## src/rtl/fetch_pkg.sv

```systemverilog
// Shared fetch-stage definitions: instruction geometry, the canonical NOP
// and the {pc, instr} packet handed to decode.
package fetch_pkg;

  localparam int          INSTR_BYTES = 4;
  localparam logic [31:0] NOP         = 32'h0000_0013;

  typedef struct packed {
    logic [31:0] pc;
    logic [31:0] instr;
  } fetch_pkt_t;

endpackage

```

## src/rtl/fetch_perf_cnt.sv

```systemverilog
// Fetch performance counter pair: instructions delivered and decode stall cycles.
// Built only when FETCH_PERF_CNT_EN is defined.
module fetch_perf_cnt (
  input  logic        clk,
  input  logic        rst,
  input  logic        xfer,
  input  logic        stall,
  output logic [31:0] perf_fetched,
  output logic [31:0] perf_stall
);

  logic [31:0] fetched_q, fetched_d;
  logic [31:0] stall_q,   stall_d;

  always_comb begin
    fetched_d = fetched_q;
    stall_d   = stall_q;
    if (xfer)  fetched_d = fetched_q + 32'd1;
    if (stall) stall_d   = stall_q + 32'd1;
  end

  always_ff @(posedge clk) begin
    if (rst) begin
      fetched_q <= '0;
      stall_q   <= '0;
    end else begin
      fetched_q <= fetched_d;
      stall_q   <= stall_d;
    end
  end

  assign perf_fetched = fetched_q;
  assign perf_stall   = stall_q;

endmodule

```

## src/rtl/fetch_stage.sv

```systemverilog
// PC / fetch stage driving a 1-cycle synchronous-read instruction memory.
// Optional perf counters are enabled with `define FETCH_PERF_CNT_EN.
module fetch_stage
  import fetch_pkg::*;
#(
  parameter int                    ADDR_WIDTH = 32,
  parameter int                    DATA_WIDTH = 32,
  parameter logic [ADDR_WIDTH-1:0] RESET_PC   = '0
) (
  input  logic                  clk,
  input  logic                  rst,
  output logic [ADDR_WIDTH-1:0] imem_addr,
  input  logic [DATA_WIDTH-1:0] imem_data,
  input  logic                  redirect_valid,
  input  logic [ADDR_WIDTH-1:0] redirect_pc,
  output logic                  out_valid,
  input  logic                  out_ready,
  output logic [ADDR_WIDTH-1:0] out_pc,
  output logic [DATA_WIDTH-1:0] out_instr
`ifdef FETCH_PERF_CNT_EN
  ,
  output logic [31:0]           perf_fetched,
  output logic [31:0]           perf_stall
`endif
);

  localparam logic [ADDR_WIDTH-1:0] PC_STEP = ADDR_WIDTH'(INSTR_BYTES);

  logic [ADDR_WIDTH-1:0] pc_q, pc_d;
  logic                  resp_valid_q, resp_valid_d;

  // Memory address selection doubles as the next PC: whatever we ask the
  // memory for now is what pc_q must describe when the word comes back.
  always_comb begin
    // NOTE: every always_comb output gets a default first so no path leaves
    // it unassigned, which would otherwise infer a latch.
    imem_addr    = pc_q;
    resp_valid_d = 1'b1;
    if (rst) begin
      imem_addr = RESET_PC;
    end else if (redirect_valid) begin
      imem_addr = {redirect_pc[ADDR_WIDTH-1:2], 2'b00};
    end else if (!resp_valid_q) begin
      imem_addr = pc_q;
    end else if (out_ready) begin
      imem_addr = pc_q + PC_STEP;
    end
    pc_d = imem_addr;
  end

  always_ff @(posedge clk) begin
    // NOTE: sequential state uses non-blocking assignments so every flop
    // samples pre-edge values regardless of statement order.
    if (rst) begin
      pc_q         <= RESET_PC;
      resp_valid_q <= 1'b0;
    end else begin
      pc_q         <= pc_d;
      resp_valid_q <= resp_valid_d;
    end
  end

  // A redirect squashes the word currently on the memory bus.
  assign out_valid = resp_valid_q & ~redirect_valid & ~rst;
  assign out_pc    = pc_q;
  assign out_instr = imem_data;

`ifdef FETCH_PERF_CNT_EN
  fetch_perf_cnt u_perf_cnt (
    .clk          (clk),
    .rst          (rst),
    .xfer         (out_valid & out_ready),
    .stall        (out_valid & ~out_ready),
    .perf_fetched (perf_fetched),
    .perf_stall   (perf_stall)
  );
`endif

endmodule

```

## config.mk

```make
export PLATFORM = asap7
export DESIGN_NAME = fetch_stage
export DESIGN_NICKNAME = d
export VERILOG_FILES = /design/src/rtl/fetch_pkg.sv /design/src/rtl/fetch_perf_cnt.sv /design/src/rtl/fetch_stage.sv
export SDC_FILE = /design/constraint.sdc
export NUM_CORES = 1
export LEC_CHECK = 0
export BUFFER_PORTS_ARGS = -buffer_cell BUFx4_ASAP7_75t_R
export CORE_ASPECT_RATIO = 0.7
export CORE_MARGIN = 0.75
export CORE_UTILIZATION = 28
export CORNER = TC
export DETAILED_ROUTE_END_ITERATION = 7
export GPL_TIMING_DRIVEN = 1
export PLACE_DENSITY = 0.59
export SYNTH_ARGS = -nofsm -noshare
export SYNTH_HDL_FRONTEND = slang
export SYNTH_SLANG_ARGS = --single-unit
```

## constraint.sdc

```tcl
# times in ps, capacitances in fF
create_clock -name clk -period 700 [get_ports clk]
set_input_delay 210 -clock clk [delete_from_list [all_inputs] [get_ports clk]]
set_output_delay 210 -clock clk [all_outputs]
set_load 5 [all_outputs]
```

==> results of run 1 <==
-- synth_stat cells, drive strengths merged (10+ instances only) --
cell,count,share of area [%]
OR3,27,6.7
BUF,49,10
OA21,10,2.9
INV,41,5.0
AO22,10,3.7
NOR2,15,3.7
OR4,21,6.2
XNOR2,11,5.0
DFFHQN,33,27
AO221,13,5.3
AND2,17,4.2
-- what timing repair did --
| item | CTS | global route |
|---|---|---|
| setup buffers | 0 | 0 |
| resized for setup | 0 | 1 |
| setup endpoints to repair | 0 | 2 |
| endpoints found under the hold margin | 0 | 0 |
-- layout by cell type, fill, tap and decap left out, types with 11 or more instances in the layout --
| master | Yosys | final |
|---|---|---|
| OR3x1 | 26 | 26 |
| INVx1 | 41 | 41 |
| BUFx4 | 0 | 103 |
| NOR2x1 | 15 | 15 |
| DFFHQNx1 | 33 | 33 |
| AO221x1 | 13 | 13 |
| AND2x2 | 17 | 17 |
| OR4x1 | 17 | 16 |
| XNOR2x2 | 11 | 11 |
-- per-layer routing --
metal | part of all wire, % | global-route usage (%) | vias up
M6 | 0.10 | 0.311 | 0
M2 | 47 | 18.4 | 1671
M7 | 0 | 0 | -
M4 | 11 | 3.53 | 87
M1 | - | - | 1222
M3 | 38 | 11.2 | 220
M5 | 3.3 | 1.68 | 18
-- critical path, delay by kind of cell --
family | cells | cell delay, ps
buffers and inverters | 5 | 124
AO/OA/AOI/OAI | 1 | 22
AND/OR/NAND/NOR | 3 | 118
-- logic make-up (layout without fill, tap and decap cells) --
logic type	count (synthesis)	in the layout	synth area share [%]
xor+xnor	11	11	4.96
flops	33	33	27.1
compound gates	62	62	21.3
simple gates	117	117	31.4
buf+inv	90	155	15.3
-- worst paths after layout --
| check | start | to | slack, ps | cells after the start |
|---|---|---|---|---|
| worst max-delay path | out_ready | imem_addr[22] | 13 | 9 |
| worst min-delay path | out_pc[0] | out_pc[0] | 66 | 2 |
| worst max register to register | out_pc[8] | out_pc[25] | 364 | 5 |
| worst min register to register | out_pc[0] | out_pc[0] | 66 | 2 |
-- cell type report --
| cell class | count | area, um^2 | area share [%] |
|---|---|---|---|
| inverters | 41 | 1.79 | 3.95 |
| clock buffers | 8 | 0.729 | 1.61 |
| multi-input cells | 190 | 20.5 | 45.2 |
| well taps | 68 | 1.98 | 4.37 |
| repair buffers | 106 | 10.7 | 23.6 |
| flip-flops and latches | 33 | 9.62 | 21.2 |
-- where the power goes --
group	leakage [nW]	switching [mW]	total, mW	internal, mW
clock network	0.801	0.0192	0.0363	0.0171
registers	7.43	0.00446	0.0635	0.0590
logic	35.0	0.0242	0.0475	0.0232
total	43.3	0.0479	0.147	0.0994
-- flip-flops by register name, indices dropped and copies added, names as in the netlist --
register      cells
out_pc           32
resp_valid_q      1
==> flow_summary.ini, run 1 <==
[drt]
wire_per_inst_um = 2.21
detail_route.iter0.violations = 91
m2_length_um = 461
wl_um = 984
ant_nets = 0
dr.pass1.iters = 4
m4_length_um = 110
vias_per_cell = 7.22
drc = 0
wl_m3_um = 378
vias = 3218

[timing]
finClkSkew_ps = 2.62
setup_viol = 0
setup_ws_ps = 12.6
tightest_slew_ps = 139
slew_viol_final = 0
fmax_mhz = 1450
period_share_pct = 98.2
fin_hold_ws_ps = 66.5
min_period_ps = 687
rsz0062_at_grt = false
tns_ps = 0
hold_violations = 0
slew_headroom_pct = 56.5

[floorplanning]
die_area_um2 = 164
dieHeight_um = 10.9
boundaryPins = 165
fp.coreArea_um2 = 123
start_util_pct = 28.8
die_x_um = 15.0
num_rows = 34

[final_layout]
synthToLayoutAreaGrowth_pct = 27.5
nNetsFinal = 445
fin_util_pct = 36.7
drive_above_1_share_pct = 47.6
diodes = 0
final_area_um2 = 45.3
fin_cells = 446
fillers = 666

[synthesis]
syn_nets = 381
ys_types = 28
async_flop_share_pct = 0
ys_ff_latch = 33
yosys_most_used_dff = DFFHQNx1
syn_area_um2 = 35.6
synth.yosys.warnings = 1
synthCells = 313
seq_area_frac_synth_pct = 27.1
syn_avg_cell_area_um2 = 0.114

[worst_setup_path]
path_max_fanout = 9
worstSetupEndpointType = output pin
startpoint_type = input pin
cp_slowest_cell = OR4x2
crit_required_ps = 490
worst-setup-path-type = in2out
critPathMaxStageDelay_ps = 61
cp_cell_sequence = BUFx4, INVx1, OR4x2, BUFx3, OR4x1, BUFx3, NOR2x1, AO221x1, BUFx4
critPathArrivalTime_ps = 477

[flow_run]
cap_viol_max_count = 0

[clock_network]
cts_hold_buf = 0
htreeDepth = 2
clkTransAtPathRegs_ps = 21
clock_latency_ps = 55
cts_root_buf = BUFx4
cts_buffers = 5
cts_sinks = 33
clk_path_buf_depth = 2
cts_tree = built

[place]
place_hpwl_um = 738
globalplace.congestion = 0.522
port_buffers = 98
dp_cells = 438
placed_cell_area_um2 = 44.6
dp_slack_ps = 8.98

[power_and_ir_drop]
ir_drop_mv = 0.790
p_leak_nw = 43.3
p_total_mw = 0.147
cellPowerDensity_nw_per_um2 = 3250

[global_routing]
track_usage_pct = 7.10
grt_pass1_vias = 2903
grt_overflow_total = 0
grt_pass1_wl_um = 1470
grt_max_degree = 31

[outcome]
status = finished clean

[worst_hold_path]
min_path_type = reg2reg
Note: power is estimated with default switching activity, not from simulation.
==> run 2, diff against run 1 <==
- CELL_PAD_IN_SITES_DETAIL_PLACEMENT: default -> 1
- CELL_PAD_IN_SITES_GLOBAL_PLACEMENT: default -> 2
- CORE_UTILIZATION: 28 -> 27
- PLACE_DENSITY: 0.59 -> 0.9
==> flow_summary.ini, run 2 (synthesis gave the netlist of run 1 again) <==
[place]
dp_cells = 447
port_buffers = 98
placed_cell_area_um2 = 45.4
globalplace.congestion = 0.517
place_hpwl_um = 791
dp_slack_ps = 12.0

[worst_setup_path]
rrSetupSlack_ps = 368
cp_cell_sequence = BUFx4, INVx1, OR4x1, OR4x2, OR4x1, AND4x2, BUFx4
path_max_fanout = 11
worst-setup-path-type = in2out
worstSetupEndpointType = output pin
critPathArrivalTime_ps = 480
startpoint_type = input pin
cpLargestDelayFamily = simple AND/OR/NAND/NOR gates
critPathBufInv = 3
critPathMaxStageDelay_ps = 69
cp_slowest_cell = OR4x1
crit_required_ps = 490

[timing]
setup_viol = 0
fin_hold_ws_ps = 67.0
hold_violations = 0
rsz0062_at_grt = false
slew_headroom_pct = 71.3
setup_ws_ps = 10.0
tightest_slew_ps = 92.0
min_period_ps = 690
tns_ps = 0
period_share_pct = 98.6
slew_viol_final = 0
fmax_mhz = 1450
finClkSkew_ps = 3.10

[floorplanning]
start_util_pct = 27.5
dieHeight_um = 11.1
num_rows = 35
boundaryPins = 165
fp.coreArea_um2 = 129
die_x_um = 15.2
die_area_um2 = 169

[global_routing]
grt_pass1_wl_um = 1520
grt_overflow_total = 0
grt_max_degree = 30
grt_pass1_vias = 3110
track_usage_pct = 7.21

[clock_network]
htreeDepth = 2
cts.repair.resized = 0
cts_sinks = 33
cts_hold_buf = 0
clock_latency_ps = 55
clkTransAtPathRegs_ps = 20
clk_path_buf_depth = 2
cts_root_buf = BUFx4
cts_tree = built
post-cts-setup-buffers = 0
cts_buffers = 5

[final_layout]
diodes = 0
drive_above_1_share_pct = 48.2
fillers = 787
fin_util_pct = 35.7
final_common_cell = BUFx4
nNetsFinal = 452
multi_input_area_um2 = 20.5
final-seq-area_um2 = 9.62
most-common-layout-cells = 103 x BUFx4, 41 x INVx1, 33 x DFFHQNx1, 26 x OR3x1
synthToLayoutAreaGrowth_pct = 29.8
fin_cells = 454
largest_register_ffs = 32
final_area_um2 = 46.1

[drt]
drc = 0
ant_nets = 0
wl_um = 1000
detail_route.iter0.violations = 54
vias = 3201
wl_m3_um = 409
m2_length_um = 446
m4_length_um = 101
dr.pass1.iters = 3
wire_per_inst_um = 2.20
vias_per_cell = 7.05

[power_and_ir_drop]
cellPowerDensity_nw_per_um2 = 3200
p_leak_nw = 44.6
ir_drop_mv = 0.571
p_total_mw = 0.148

[outcome]
status = finished clean

[worst_hold_path]
min_path_type = reg2reg

[flow_run]
cap_viol_max_count = 0
run 2: changes by cell type in the layout (fill, tap and decap cells not counted):
cell    delta
BUFx4f     +1
OR4x1      +1
BUFx3      +4
BUFx2      -2
BUFx6f     +3
OR4x2      -1
run 2: cell type report:
cell class,instances,area share [%]
sequential,33,20.9
multi-input combinational,190,44.4
clock buffer,7,1.52
inverter,41,3.89
tap,70,4.42
timing repair buffer,113,24.9
run 2: routing by layer:
metal	share of wire [%]	GRT usage, %
M2	45	17.2
M3	41	12.3
M4	10	3.56
M5	4.1	2.12
M6	0.20	0.498
M7	0	0
run 2: final timing paths:
kind / start / end / cells after the start
worst max-delay path: out_ready / imem_addr[25] / 7
worst min-delay path: out_pc[1] / out_pc[1] / 2
worst max register to register: out_pc[8] / out_pc[25] / 5
worst min register to register: out_pc[1] / out_pc[1] / 2
run 2: power breakdown:
| group | switching (mW) | total, mW | internal [mW] |
|---|---|---|---|
| Clock | 0.0188 | 0.0357 | 0.0169 |
| Combinational | 0.0245 | 0.0486 | 0.0241 |
| Sequential | 0.00454 | 0.0636 | 0.0590 |
run 2: tightest hold or removal path: stages (launching register included):
cell,delay (ps)
DFFHQNx1,50
INVx1,11
AND2x2,21
==> run 3, diff against run 2 <==
- ABC_AREA: default -> 1
- CORE_UTILIZATION: 27 -> 29
- CTS_BUF_LIST: default -> BUFx4_ASAP7_75t_R
- PLACE_DENSITY: 0.9 -> 0.91
==> flow_summary.ini, run 3 <==
[outcome]
status = finished clean

[timing]
finClkSkew_ps = 2.61
min_period_ps = 654
setup_ws_ps = 45.8
tns_ps = 0
hold_violations = 0
setup_viol = 0
slew_headroom_pct = 71.0
period_share_pct = 93.5
slew_viol_final = 0
fmax_mhz = 1530
rsz0062_at_grt = false
tightest_slew_ps = 92.8
fin_hold_ws_ps = 66.9

[power_and_ir_drop]
switching_share_pct = 36.4
power_frac_comb_pct = 36.7
power.switching_mw = 0.0577
p_total_mw = 0.159
power.share.clock_pct = 22.7
p_int_mw = 0.101
p_leak_nw = 44.7
cellPowerDensity_nw_per_um2 = 3150
p_seq_share_pct = 40.7
ir_drop_mv = 0.677

[synthesis]
synth_area_leaders = DFFHQNx1 24%, OA21x2 9.9%, XOR2x2 8.8%, BUFx2 7.6%, NOR2x1 6.7%
ys_ff_latch = 33
yosys-top-cells-count = 42 x BUFx2, 41 x INVx1, 39 x OA21x2
synthCells = 345
syn_area_um2 = 40.2
seq_area_frac_synth_pct = 23.9
async_flop_share_pct = 0
syn_avg_cell_area_um2 = 0.117
post-synth-top-area-cell = DFFHQNx1
yosysMostFrequentCell = BUFx2
yosys_most_used_dff = DFFHQNx1
synth.yosys.warnings = 1
yosysTopAreaCellShare_pct = 23.9
syn_nets = 413
ys_types = 29

[flow_run]
cap_viol_max_count = 0

[worst_hold_path]
min_path_type = reg2reg

[final_layout]
diodes = 0
drive_above_1_share_pct = 50.6
nNetsFinal = 480
fin_cells = 485
synthToLayoutAreaGrowth_pct = 25.2
final_common_cell = BUFx4
largest_register_ffs = 32
most-common-layout-cells = 103 x BUFx4, 40 x INVx1, 39 x OA21x2, 33 x DFFHQNx1, 31 x NOR2x1

[global_routing]
grt_overflow_total = 0
track_usage_pct = 6.77
grt_pass1_vias = 3077
grt_max_degree = 33
grt_pass1_wl_um = 1510

[clock_network]
cts.repair.resized = 0
clock_latency_ps = 56
cts_sinks = 33
post-cts-setup-buffers = 0
cts_hold_buf = 0
clk_path_buf_depth = 2
clkTransAtPathRegs_ps = 23
cts_root_buf = BUFx4
cts_tree = built
htreeDepth = 2
cts_buffers = 5

[worst_setup_path]
worstSetupEndpointType = output pin
worst-setup-path-type = in2out
cp_slowest_cell = NAND3x2
crit_required_ps = 490
critPathArrivalTime_ps = 444
critPathMaxStageDelay_ps = 39
path_max_fanout = 8
startpoint_type = input pin
cp_cell_sequence = BUFx4, INVx3, NOR2x2, NAND3x2, NOR2x2, NAND2x1, XOR2x1, OA21x2, BUFx4
critPathBufInv = 3
cpLargestDelayFamily = simple AND/OR/NAND/NOR gates

[drt]
drc = 0
m4_length_um = 81
detail_route.iter0.violations = 33
dr.pass1.iters = 3
wire_per_inst_um = 1.97
m2_length_um = 423
vias = 3022
ant_nets = 0
wl_um = 957
vias_per_cell = 6.23
wl_m3_um = 402

[floorplanning]
boundaryPins = 165
dieHeight_um = 11.4
die_x_um = 15.6
die_area_um2 = 177
fp.coreArea_um2 = 136
num_rows = 36
start_util_pct = 29.5

[place]
globalplace.congestion = 0.541
place_hpwl_um = 792
dp_slack_ps = 46.3
port_buffers = 98
dp_cells = 477
## run 3: changes by cell type in the layout (fill, tap and decap cells not counted), sizes merged, moves of 9 or more
cell,before,now
OR5,9,0
AOI21,0,23
BUF,120,108
AO221,13,0
NAND2,5,21
XOR2,0,25
OR4,21,1
XNOR2,11,0
OA21,10,39
NAND3,1,11
OR3,27,0
NOR2,15,36
## run 3: metrics by stage
stage / utilization (%) / area, um^2
floorplan: - / 40.2
global placement: 36.4 / 49.6
detailed placement: 36.4 / 49.6
CTS: 36.9 / 50.3
global route: 36.9 / 50.3
finish: 36.9 / 50.3
## run 3: path summary, 6_finish.rpt
path,start,to,slack [ps],depth (start not counted)
setup / recovery,out_ready,imem_addr[22],46,9
hold / removal,out_pc[0],out_pc[0],67,2
setup reg to reg,out_pc[2],out_pc[17],425,7
hold reg to reg,out_pc[0],out_pc[0],67,2
## run 3: layer usage
layer  vias up  track usage [%]  part of all wire, %
M1        1206                -                    -
M2        1543             15.6                   44
M3         155             12.5                   42
M4         100             2.97                  8.5
M5          18             1.73                  4.8
M6           0            0.356                 0.31
M7           -                0                    0
## run 3: logic make-up after synthesis
kind of cell | after synthesis | synth area share [%]
xor+xnor | 25 | 10.1
buf+inv | 88 | 13.1
flops | 33 | 23.9
simple gates | 107 | 28.1
compound gates | 92 | 24.8
## run 3: worst register-to-register path: stages (launching register included)
cell and delay [ps]:
DFFHQNx1 92, NOR2x2 31, NAND2x2 21, NOR2x2 19
NAND3x2 24, NOR2x1 18, XOR2x2 38, OA21x2 21
## run 3: power by group through the flow
stage	clock [mW]	combinational (mW)	sequential (mW)
2_1_floorplan	0	0.0468	0.0656
3_3_place_gp	0	0.0583	0.0666
3_5_place_dp	0	0.0585	0.0667
4_1_cts	0.0369	0.0588	0.0645
5_1_grt	0.0391	0.0605	0.0649
6_report	0.0359	0.0582	0.0645
## run 3: area by class of cell
type	count	area [um^2]
inverters	45	2.10
multi-input cells	224	25.3
clock inverters	3	0.204
repair buffers	103	10.5
well taps	72	2.10
clock buffers	5	0.510
flip-flops and latches	33	9.62
fillers	832	86.1
